<file path="src/rtl/instr_fetch.sv">
// Instruction fetch stage: tracks the PC, keeps at most one instruction-memory
// read outstanding, buffers returned words with their PCs, and hands them to decode.
module instr_fetch #(
  parameter int                ADDR_W   = 16,
  parameter int                INSTR_W  = 16,
  parameter int                DEPTH    = 4,
  parameter logic [ADDR_W-1:0] RESET_PC = '0
) (
  input  logic               clk,
  input  logic               reset,
  output logic               imem_req_valid,
  input  logic               imem_req_ready,
  output logic [ADDR_W-1:0]  imem_req_addr,
  input  logic               imem_rsp_valid,
  input  logic [INSTR_W-1:0] imem_rsp_data,
  input  logic               redirect_valid,
  input  logic [ADDR_W-1:0]  redirect_pc,
  output logic               instr_valid,
  input  logic               instr_ready,
  output logic [INSTR_W-1:0] instr,
  output logic [ADDR_W-1:0]  instr_pc
);

  localparam int PTR_W = $clog2(DEPTH);
  localparam int CNT_W = PTR_W + 1;
  localparam logic [CNT_W-1:0] FULL_CNT = CNT_W'(DEPTH);

  typedef enum logic [1:0] {
    IDLE,
    WAIT,
    DROP
  } state_t;

  state_t             state_q, state_d;
  logic [ADDR_W-1:0]  pc_q, pc_d;
  logic [ADDR_W-1:0]  req_pc_q, req_pc_d;
  logic [INSTR_W-1:0] fifo_instr_q [DEPTH];
  logic [INSTR_W-1:0] fifo_instr_d [DEPTH];
  logic [ADDR_W-1:0]  fifo_pc_q [DEPTH];
  logic [ADDR_W-1:0]  fifo_pc_d [DEPTH];
  logic [PTR_W-1:0]   rd_ptr_q, rd_ptr_d;
  logic [PTR_W-1:0]   wr_ptr_q, wr_ptr_d;
  logic [CNT_W-1:0]   count_q, count_d;

  logic req_fire;
  logic push;
  logic pop;

  // A request is only offered when the buffer is guaranteed room for its response.
  assign imem_req_valid = (state_q == IDLE) && (count_q < FULL_CNT) &&
                          !redirect_valid && !reset;
  assign imem_req_addr  = pc_q;
  assign req_fire       = imem_req_valid && imem_req_ready;

  assign instr_valid = (count_q != '0);
  assign instr       = fifo_instr_q[rd_ptr_q];
  assign instr_pc    = fifo_pc_q[rd_ptr_q];

  assign push = (state_q == WAIT) && imem_rsp_valid && !redirect_valid;
  assign pop  = instr_valid && instr_ready && !redirect_valid;

  always_comb begin
    state_d = state_q;
    case (state_q)
      IDLE: begin
        if (req_fire) begin
          state_d = WAIT;
        end
      end
      WAIT: begin
        if (imem_rsp_valid) begin
          state_d = IDLE;
        end else if (redirect_valid) begin
          state_d = DROP;
        end
      end
      DROP: begin
        if (imem_rsp_valid) begin
          state_d = IDLE;
        end
      end
      default: state_d = IDLE;
    endcase
  end

  always_comb begin
    pc_d     = pc_q;
    req_pc_d = req_pc_q;
    if (redirect_valid) begin
      pc_d = redirect_pc;
    end else if (req_fire) begin
      pc_d     = pc_q + ADDR_W'(1);
      req_pc_d = pc_q;
    end
  end

  // A redirect empties the buffer outright; stale entry contents are left in place
  // since they are unreachable until overwritten.
  always_comb begin
    fifo_instr_d = fifo_instr_q;
    fifo_pc_d    = fifo_pc_q;
    rd_ptr_d     = rd_ptr_q;
    wr_ptr_d     = wr_ptr_q;
    count_d      = count_q;
    if (redirect_valid) begin
      rd_ptr_d = '0;
      wr_ptr_d = '0;
      count_d  = '0;
    end else begin
      if (push) begin
        fifo_instr_d[wr_ptr_q] = imem_rsp_data;
        fifo_pc_d[wr_ptr_q]    = req_pc_q;
        wr_ptr_d               = wr_ptr_q + PTR_W'(1);
      end
      if (pop) begin
        rd_ptr_d = rd_ptr_q + PTR_W'(1);
      end
      case ({push, pop})
        2'b10:   count_d = count_q + CNT_W'(1);
        2'b01:   count_d = count_q - CNT_W'(1);
        default: count_d = count_q;
      endcase
    end
  end

  always_ff @(posedge clk) begin
    if (reset) begin
      state_q  <= IDLE;
      pc_q     <= RESET_PC;
      req_pc_q <= '0;
      rd_ptr_q <= '0;
      wr_ptr_q <= '0;
      count_q  <= '0;
      for (int i = 0; i < DEPTH; i++) begin
        fifo_instr_q[i] <= '0;
        fifo_pc_q[i]    <= '0;
      end
    end else begin
      state_q      <= state_d;
      pc_q         <= pc_d;
      req_pc_q     <= req_pc_d;
      rd_ptr_q     <= rd_ptr_d;
      wr_ptr_q     <= wr_ptr_d;
      count_q      <= count_d;
      fifo_instr_q <= fifo_instr_d;
      fifo_pc_q    <= fifo_pc_d;
    end
  end

endmodule

</file>
<file path="config.mk">
export PLATFORM = ihp-sg13g2
export DESIGN_NAME = instr_fetch
export DESIGN_NICKNAME = d
export VERILOG_FILES = /design/src/rtl/instr_fetch.sv
export SDC_FILE = /design/constraint.sdc
export NUM_CORES = 1
export LEC_CHECK = 0
export ABC_AREA = 1
export BUFFER_PORTS_ARGS = -buffer_cell sg13g2_buf_2
export CORE_MARGIN = 22
export CORE_UTILIZATION = 35
export DETAILED_ROUTE_END_ITERATION = 16
export PLACE_DENSITY_LB_ADDON = 0.15
export SLEW_MARGIN = 20
export SYNTH_ARGS = -nofsm -noshare
export SYNTH_HDL_FRONTEND = slang
export SYNTH_SLANG_ARGS = --single-unit
</file>
<file path="constraint.sdc">
create_clock -name clk -period 1.2 [get_ports clk]
set_input_delay 0 -clock clk [delete_from_list [all_inputs] [get_ports clk]]
set_output_delay 0 -clock clk [all_outputs]
set_load 0.01 [all_outputs]
</file>
<file path="ihp-sg13g2_excerpts/config.mk">
# Some lines of ihp-sg13g2/config.mk
# The design's config.mk overrides what is set with ?=.
export DONT_USE_CELLS += \
sg13g2_lgcp_1 \
sg13g2_sighold \
sg13g2_slgcp_1 \
sg13g2_dfrbp_2
export MIN_ROUTING_LAYER    ?= Metal2
export MAX_ROUTING_LAYER    ?= Metal5
</file>
<file path="ihp-sg13g2_excerpts/tech.lef">
# Some lines of ihp-sg13g2/lef/sg13g2_tech.lef
LAYER Metal2
  TYPE ROUTING ;
  DIRECTION VERTICAL ;
  PITCH 0.48 ;
  WIDTH 0.20 ;
END Metal2
LAYER Metal3
  TYPE ROUTING ;
  DIRECTION HORIZONTAL ;
  PITCH 0.42 ;
  WIDTH 0.20 ;
END Metal3
LAYER Metal4
  TYPE ROUTING ;
  DIRECTION VERTICAL ;
  PITCH 0.48 ;
  WIDTH 0.20 ;
END Metal4
LAYER Metal5
  TYPE ROUTING ;
  DIRECTION HORIZONTAL ;
  PITCH 0.42 ;
  WIDTH 0.20 ;
END Metal5
# Some lines of ihp-sg13g2/lef/sg13g2_stdcell.lef
SITE CoreSite
  CLASS CORE ;
  SIZE 0.48 BY 3.78 ;
END CoreSite
</file>
<file path="ihp-sg13g2_excerpts/setRC.tcl">
# Some lines of ihp-sg13g2/setRC.tcl
# kohm/um and pF/um, for estimates until the routed wires are extracted.
set_layer_rc -layer Metal2 -resistance 2.53519E-03 -capacitance 1.69121E-04
set_layer_rc -layer Metal3 -resistance 1.54329E-03 -capacitance 1.82832E-04
set_layer_rc -layer Metal4 -resistance 6.31424E-04 -capacitance 1.66454E-04
set_layer_rc -layer Metal5 -resistance 6.84051E-04 -capacitance 8.57431E-05
set_wire_rc -signal -resistance 2.07259E-03 -capacitance 1.73072E-04
set_wire_rc -clock -resistance 2.48603E-03 -capacitance 1.44812E-04
</file>
<file path="ihp-sg13g2_excerpts/cells.lib">
/* Parts of the Liberty data used for synthesis and timing (excerpt, values as in the source). It
   holds, for a selection of cell families, the type with the most instances after synthesis. It
   also covers part of the worst setup path after synthesis. Delay tables are given for some arcs of
   that path. Other cells, attributes and tables are omitted. */
/* ihp-sg13g2/lib/sg13g2_stdcell_typ_1p20V_25C.lib */
library (sg13g2_stdcell_typ_1p20V_25C) {
  delay_model : table_lookup;
  capacitive_load_unit (1,pf);
  leakage_power_unit : "1pW";
  time_unit : "1ns";
  voltage_unit : "1V";
  input_threshold_pct_fall : 50;
  input_threshold_pct_rise : 50;
  nom_temperature : 25;
  nom_voltage : 1.2;
  output_threshold_pct_fall : 50;
  output_threshold_pct_rise : 50;
  slew_lower_threshold_pct_fall : 20;
  slew_lower_threshold_pct_rise : 20;
  slew_upper_threshold_pct_fall : 80;
  slew_upper_threshold_pct_rise : 80;
  operating_conditions (sg13g2_stdcell_typ_1p20V_25C) {
    process : 1;
    temperature : 25;
    voltage : 1.2;
  }
  lu_table_template (TIMING_DELAY_7x7ds1) {
    variable_1 : input_net_transition;
    variable_2 : total_output_net_capacitance;
  }
  cell (sg13g2_a21oi_1) {
    area : 9.072;
    cell_leakage_power : 114.477;
    pin (Y) {
      direction : "output";
      function : "!((A1*A2)+B1)";
    }
    pin (A1) {
      direction : "input";
      capacitance : 0.00301392;
      rise_capacitance : 0.00298592;
      fall_capacitance : 0.00304192;
    }
    pin (A2) {
      direction : "input";
      capacitance : 0.00304949;
      rise_capacitance : 0.00309582;
      fall_capacitance : 0.00300316;
    }
    pin (B1) {
      direction : "input";
      capacitance : 0.00287829;
      rise_capacitance : 0.0029488;
      fall_capacitance : 0.00280779;
    }
  }
  cell (sg13g2_a21oi_2) {
    area : 14.5152;
    pin (Y) {
      direction : "output";
      function : "!((A1*A2)+B1)";
      timing () {
        related_pin : "A1";
        timing_sense : negative_unate;
        timing_type : combinational;
        cell_rise (TIMING_DELAY_7x7ds1) {
          index_1 ("0.0186, 0.0966, 0.174, 0.3294, 0.6408, 1.263, 2.5074");
          index_2 ("0.001, 0.0468, 0.078, 0.1296, 0.216, 0.36, 0.6");
          values ( \
            "0.0426892, 0.17852, 0.269002, 0.418546, 0.668609, 1.08553, 1.78121", \
            "0.0672979, 0.210893, 0.301835, 0.45173, 0.702437, 1.11971, 1.81559", \
            "0.0802396, 0.238021, 0.330107, 0.480263, 0.7311, 1.14825, 1.84389", \
            "0.0951889, 0.285704, 0.384, 0.537452, 0.789222, 1.20678, 1.90207", \
            "0.110399, 0.361723, 0.476112, 0.64425, 0.905577, 1.32634, 2.02224", \
            "0.124845, 0.46811, 0.612654, 0.813549, 1.10723, 1.55231, 2.25791", \
            "0.1438, 0.608124, 0.804323, 1.06648, 1.4228, 1.93615, 2.69882" \
          );
        }
      }
    }
    pin (A1) {
      direction : "input";
      capacitance : 0.00581304;
      rise_capacitance : 0.00575811;
      fall_capacitance : 0.00586796;
    }
    pin (A2) {
      direction : "input";
      capacitance : 0.00608028;
      rise_capacitance : 0.00617136;
      fall_capacitance : 0.0059892;
    }
    pin (B1) {
      direction : "input";
      capacitance : 0.00564011;
      rise_capacitance : 0.00578165;
      fall_capacitance : 0.00549856;
    }
  }
  cell (sg13g2_buf_8) {
    area : 23.5872;
    pin (X) {
      direction : "output";
      function : "A";
      timing () {
        related_pin : "A";
        timing_sense : positive_unate;
        timing_type : combinational;
        cell_rise (TIMING_DELAY_7x7ds1) {
          index_1 ("0.0186, 0.0966, 0.174, 0.3294, 0.6408, 1.263, 2.5074");
          index_2 ("0.001, 0.1872, 0.312, 0.5184, 0.864, 1.44, 2.4");
          values ( \
            "0.0558704, 0.128711, 0.172578, 0.244419, 0.365035, 0.565099, 0.898737", \
            "0.0936785, 0.167695, 0.211413, 0.283443, 0.403843, 0.604508, 0.938082", \
            "0.118276, 0.194256, 0.23788, 0.309986, 0.430223, 0.630608, 0.964049", \
            "0.153844, 0.234287, 0.277558, 0.348997, 0.468887, 0.668695, 1.00243", \
            "0.202884, 0.292883, 0.335451, 0.406911, 0.526009, 0.725633, 1.05896", \
            "0.269509, 0.377137, 0.419155, 0.489546, 0.608051, 0.806617, 1.13888", \
            "0.359444, 0.487487, 0.536873, 0.606497, 0.725066, 0.923544, 1.25452" \
          );
        }
      }
    }
    pin (A) {
      direction : "input";
      capacitance : 0.00856578;
      rise_capacitance : 0.00870885;
      fall_capacitance : 0.00842272;
    }
  }
  cell (sg13g2_dfrbpq_1) {
    area : 48.9888;
    cell_leakage_power : 510.516;
    pin (Q) {
      direction : "output";
      function : "IQ";
    }
    pin (CLK) {
      direction : "input";
      capacitance : 0.00276968;
      rise_capacitance : 0.00296935;
      fall_capacitance : 0.00253673;
    }
    pin (D) {
      direction : "input";
      capacitance : 0.00141962;
      rise_capacitance : 0.00140953;
      fall_capacitance : 0.00142972;
    }
    pin (RESET_B) {
      direction : "input";
      capacitance : 0.00508666;
      rise_capacitance : 0.00509659;
      fall_capacitance : 0.00507838;
    }
    ff (IQ,IQN) {
      clear : "RESET_B'";
      clocked_on : "CLK";
      next_state : "D";
    }
  }
  cell (sg13g2_inv_1) {
    area : 5.4432;
    cell_leakage_power : 63.0032;
    pin (Y) {
      direction : "output";
      function : "!(A)";
    }
    pin (A) {
      direction : "input";
      capacitance : 0.00286745;
      rise_capacitance : 0.0029192;
      fall_capacitance : 0.00281571;
    }
  }
  cell (sg13g2_nand2_1) {
    area : 7.2576;
    cell_leakage_power : 81.2456;
    pin (Y) {
      direction : "output";
      function : "!(A*B)";
    }
    pin (A) {
      direction : "input";
      capacitance : 0.00288593;
      rise_capacitance : 0.00292764;
      fall_capacitance : 0.00284422;
    }
    pin (B) {
      direction : "input";
      capacitance : 0.00297812;
      rise_capacitance : 0.00309603;
      fall_capacitance : 0.0028602;
    }
  }
  cell (sg13g2_nand3_1) {
    area : 9.072;
    pin (Y) {
      direction : "output";
      function : "!(A*B*C)";
      timing () {
        related_pin : "A";
        timing_sense : negative_unate;
        timing_type : combinational;
        cell_fall (TIMING_DELAY_7x7ds1) {
          index_1 ("0.0186, 0.0966, 0.174, 0.3294, 0.6408, 1.263, 2.5074");
          index_2 ("0.001, 0.0234, 0.039, 0.0648, 0.108, 0.18, 0.3");
          values ( \
            "0.0439296, 0.180243, 0.273306, 0.426913, 0.684112, 1.11264, 1.82685", \
            "0.0694206, 0.217081, 0.310674, 0.464647, 0.722055, 1.15111, 1.86538", \
            "0.0856332, 0.252329, 0.347774, 0.502035, 0.759518, 1.18809, 1.90242", \
            "0.108146, 0.311207, 0.416124, 0.575859, 0.834069, 1.2623, 1.97746", \
            "0.140848, 0.401689, 0.527262, 0.708536, 0.98259, 1.41476, 2.12781", \
            "0.187646, 0.531913, 0.692326, 0.915855, 1.23504, 1.70455, 2.43509", \
            "0.254861, 0.712685, 0.926169, 1.21319, 1.61689, 2.17871, 2.99382" \
          );
        }
      }
    }
    pin (A) {
      direction : "input";
      capacitance : 0.00287977;
      rise_capacitance : 0.00291574;
      fall_capacitance : 0.0028438;
    }
    pin (B) {
      direction : "input";
      capacitance : 0.00300949;
      rise_capacitance : 0.00311491;
      fall_capacitance : 0.00290407;
    }
    pin (C) {
      direction : "input";
      capacitance : 0.00297917;
      rise_capacitance : 0.00310025;
      fall_capacitance : 0.00285809;
    }
  }
  cell (sg13g2_o21ai_1) {
    area : 9.072;
    cell_leakage_power : 126.64;
    pin (Y) {
      direction : "output";
      function : "!((A1+A2)*B1)";
    }
    pin (A1) {
      direction : "input";
      capacitance : 0.00337155;
      rise_capacitance : 0.00346418;
      fall_capacitance : 0.00327892;
    }
    pin (A2) {
      direction : "input";
      capacitance : 0.0033406;
      rise_capacitance : 0.00352754;
      fall_capacitance : 0.00315366;
    }
    pin (B1) {
      direction : "input";
      capacitance : 0.00320963;
      rise_capacitance : 0.00329962;
      fall_capacitance : 0.00311964;
    }
  }
}
</file>
# The excerpt's cells in the synthesized netlist
synth_cell_usage:
  columns: ["cell_type", "n", "total_area_um2"]
  rows:
  - ["a21oi_1", 226, 2050.3]
  - ["dfrbpq_1", 169, 8279.1]
  - ["inv_1", 155, 843.7]
  - ["o21ai_1", 146, 1324.5]
  - ["nand2_1", 85, 616.9]
  - ["nand3_1", 15, 136.1]
  - ["buf_8", 2, 47.2]
  - ["a21oi_2", 1, 14.5]
  - ["other types (21)", 181, 1683.9]
  - ["all cells", 980, 14996.2]

# Worst setup path after synthesis, arc by arc
# OpenSTA, ideal clock, no wires.
synth_path_start:
  kind: "register to register"
  launch_clk_at_ns: 0.0000
synth_path_arcs:
  columns: ["cell_type", "pins", "edges", "in_slew_ns", "fanout", "load_cap_pF", "arc_delay_ns"]
  rows:
  - ["dfrbpq_1", "CLK->Q", "rise->rise", 0.0000, 2, 0.0187, 0.1988]
  - ["buf_8", "A->X", "rise->rise", 0.0851, 6, 0.0238, 0.0972]
  - ["nand2_2", "A->Y", "rise->fall", 0.0284, 2, 0.0105, 0.0517]
  - ["nor3_2", "C->Y", "fall->rise", 0.0551, 3, 0.0089, 0.0932]
  - ["nand4_1", "A->Y", "rise->fall", 0.0962, 3, 0.0111, 0.1672]
  - ["nor3_2", "C->Y", "fall->rise", 0.1628, 2, 0.0058, 0.1057]
  - ["nand4_1", "A->Y", "rise->fall", 0.0944, 4, 0.0140, 0.1907]
  - ["nor2_2", "B->Y", "fall->rise", 0.1916, 2, 0.0086, 0.0986]
  - ["nand2_2", "A->Y", "rise->fall", 0.0819, 2, 0.0083, 0.0635]
  - ["nand2_2", "A->Y", "fall->rise", 0.0482, 1, 0.0029, 0.0306]
  - ["nand3_1", "A->Y", "rise->fall", 0.0255, 1, 0.0059, 0.0760]
  - ["a21oi_2", "A1->Y", "fall->rise", 0.0749, 1, 0.0014, 0.0617]
synth_capture:
  arrival_ns: 1.2351
  required_time_ns: 1.0755
  setup_slack_ns: -0.1596

==> results.sh <==
export IMPL_status="complete, but fails checks"
export IMPL_violations="fanout limit, setup timing"
export IMPL_antenna_cells=0
export IMPL_die_w_um=251
export IMPL_crit_chain="inv_2, nor2_2, nand2_2, nor2_2, buf_2, nand3_1, buf_8, buf_8, o21ai_1, a21oi_1"
export IMPL_finalInstanceArea_um2=22700
export IMPL_holdPathStages=7
export IMPL_dp_hpwl_um=23500
export IMPL_grt_max_degree=17
export IMPL_syn_to_final_growth_pct=51.6
export IMPL_synth_area_top_cells="dfrbpq_1 55%, a21oi_1 14%, o21ai_1 8.8%"
export IMPL_clock_path_buffers=3
export IMPL_worst_r2r_path_depth=10
export IMPL_yosysTopAreaCellShare_pct=55.2
export IMPL_r2r_start="state_q[0]$_SDFFE_PP0P_"
export IMPL_grt_pass1_wl_um=50000
export IMPL_hold_violations=0
export IMPL_netlist_instances=980
export IMPL_slew_viol_final=0
export IMPL_cts_tree="built"
export IMPL_grt_pass1_vias=8051
export IMPL_drive_above_1_share_pct=23.7
export IMPL_hold_path_class="in -> reg"
export IMPL_grt_use_total_pct=6.74
export IMPL_yosysMostFrequentCell="a21oi_1"
export IMPL_grt_overflow=0
export IMPL_max_freq_ghz=0.769
export IMPL_gp_congestion=0.514
export IMPL_layout_setup_ws_ns=-0.101
export IMPL_wl_per_cell_um=22.3
export IMPL_rows=54
export IMPL_htreeDepth=5
export IMPL_drt_iter0_markers=307
export IMPL_path_clk_slew_ns=0.03
export IMPL_antenna_found_initial=0
export IMPL_initial_utilization_pct=35.5
export IMPL_power_density_nw_per_um2=626
export IMPL_n_fill_cell=2330
export IMPL_finalClockSkew_ns=0.00630
export IMPL_clk_root_buffer_cell="buf_8"
export IMPL_period_minus_slack_ns=1.30
export IMPL_maxSlewHeadroom_pct=88.1
export IMPL_worst_pin_slew_ns=0.299
export IMPL_startpoint_type="flop"
export IMPL_muxShareOfSynthArea_pct=0
export IMPL_ys_seq_area_share_pct=55.2
export IMPL_r2r_end="fifo_pc_q[49]$_SDFFE_PP0P_"
export IMPL_fin_nets=1501
export IMPL_synth_top_flop_cell="dfrbpq_1"
export IMPL_ir_worst_vdd_mv=10.8
export IMPL_hold_start="reset"
export IMPL_synth_cell_area_um2=15000
export IMPL_clock_sinks=169
export IMPL_timing_final_crit_share_pct=108
export IMPL_avgViaCountPerCell=5.22
export IMPL_io_pins=88
export IMPL_required_ns=1.45
export IMPL_cts_made_buffers=49
export IMPL_place_area_um2=18000
export IMPL_die_area_um2=63000
export IMPL_drv_fanout=1
export IMPL_synth_avg_cell_area_um2=15.3
export IMPL_ys_seq_elements=169
export IMPL_r2r_slack_ns=-0.10
export IMPL_critPathMaxStageDelay_ns=0.21
export IMPL_end_kind="flop"
export IMPL_wl_um=32700
export IMPL_power_static_leakage_nw=1400
export IMPL_whs_ns=0.0329
export IMPL_drv_cap=0
export IMPL_synth_warnings=1
export IMPL_core_um2=42200
export IMPL_io_buffers=87
export IMPL_vias=7673
export IMPL_cp_max_fo=6
export IMPL_ant_nets=0
export IMPL_yosysTopAreaCell="dfrbpq_1"
export IMPL_synth_comb_area_leader="compound AO/OA/AOI/OAI gates"
export IMPL_slowest_stage="nand3_1"
export IMPL_drcViolationCount=0
export IMPL_clk_latency_ns=0.37
export IMPL_die_h_um=251
export IMPL_synthSimpleGateAreaFrac_pct=8.41
export IMPL_synthXorXnorAreaFrac_pct=0.290
export IMPL_rsz0062_at_grt="yes"
export IMPL_nWellTaps=0
export IMPL_dr_pass1_iters=6
export IMPL_ys_types=29
export IMPL_worstSetupPathType="reg -> reg"
export IMPL_worstPathArrival_ns=1.55
export IMPL_synth_compound_area_share_pct=26.2
export IMPL_setup_viol=87
export IMPL_synth_commonest_cells="226 x a21oi_1, 169 x dfrbpq_1, 155 x inv_1"
export IMPL_whs_endpoint="req_pc_q[3]$_SDFFE_PP0P_"
[per-layer routing]
layer	global-route usage, %	part of all wire (%)	routed length (um)
Metal2	15.5	52	17100
Metal3	11.8	47	15300
Metal4	0	1.0	326
Metal5	0	0	0
[power by group]
group / internal [mW] / switching [mW]
clock network: 3.97 / 1.89
logic: 0.262 / 0.328
registers: 7.72 / 0.0538
total: 12.0 / 2.27
[registers in the layout, indices dropped and copies added (netlist names)]
signal and count:
fifo_instr_q 64, state_q 2, wr_ptr_q 2, req_pc_q 16, rd_ptr_q 2, imem_req_addr 16
fifo_pc_q 64, count_q 3
[how the worst max path moves through the flow]
| stage | startpoint | depth (start not counted) | slack, ns | to |
|---|---|---|---|---|
| after CTS | imem_req_addr[0]$_SDFFE_PP0P_ | 10 | -0.07 | imem_req_addr[14]$_SDFFE_PP0P_ |
| final | state_q[0]$_SDFFE_PP0P_ | 10 | -0.10 | fifo_pc_q[49]$_SDFFE_PP0P_ |
| after detailed placement | reset | 9 | -0.14 | fifo_pc_q[37]$_SDFFE_PP0P_ |
| after global routing | imem_req_addr[0]$_SDFFE_PP0P_ | 9 | -0.19 | imem_req_addr[15]$_SDFFE_PP0P_ |
| after global placement | state_q[1]$_SDFFE_PP0P_ | 9 | -0.1 | imem_req_addr[6]$_SDFFE_PP0P_ |
| after floorplan | imem_req_addr[0]$_SDFFE_PP0P_ | 11 | -0.13 | imem_req_addr[14]$_SDFFE_PP0P_ |
[cell type report]
type | instances | area (um^2) | share of cell area, %
clock buffers | 49 | 1500 | 6.61
tie cells | 169 | 1230 | 5.39
flip-flops and latches | 169 | 8290 | 36.5
repair buffers | 342 | 5210 | 22.9
clock inverters | 9 | 49.0 | 0.215
multi-input cells | 576 | 5570 | 24.5
inverters | 156 | 891 | 3.92
[stage by stage]
stage,cells,utilization [%],power (mW),setup TNS [ns],setup WS (ns)
floorplan,1148,-,8.10,-0.322,-0.130
global placement,1319,42.6,8.32,-2.92,-0.0996
detailed placement,1323,42.7,8.33,-4.49,-0.138
CTS,1429,49.0,14.3,-0.357,-0.0702
global route,1470,53.9,14.6,-12.90,-0.186
finish,1470,53.9,14.2,-3.66,-0.101
[placed cells by master, fill, tap and decap left out, drive strengths merged]
cell type | Yosys | routed
nor2b | 2 | 2
o21ai | 146 | 146
nand2 | 88 | 88
nor4 | 1 | 1
and2 | 2 | 2
nor3 | 16 | 16
tiehi | 1 | 169
a221oi | 4 | 4
buf | 78 | 354
a21oi | 227 | 227
nor2 | 19 | 19
xor2 | 2 | 2
inv | 156 | 165
nand4 | 5 | 5
xnor2 | 1 | 1
dfrbpq | 169 | 169
nand3 | 15 | 15
dlygate4sd3 | 0 | 37
nand3b | 2 | 2
nand2b | 2 | 2
a22oi | 44 | 44
[cells by family after synthesis]
family | Yosys count
flip-flops | 169
AO/OA/AOI/OAI | 421
XOR/XNOR | 3
buffers and inverters | 234
AND/OR/NAND/NOR | 152
other | 1
[critical path, delay by kind of cell, from the launching register on]
kind / cells / cell delay, ns
and+or+nand+nor: 4 / 0.43
buffers and inverters: 4 / 0.41
DFF: 1 / 0.18
AOI/OAI and AO/OA: 2 / 0.16
[what timing repair did]
item / in CTS / in global routing
endpoints found under the setup margin: 127 / 182
endpoints found under the hold margin: 89 / 0
setup buffers: 11 / 46
pin swaps: 12 / 66
hold buffers: 37 / 0
gates resized for setup: 80 / 189
No activity file was read; power rests on OpenSTA's default activity.
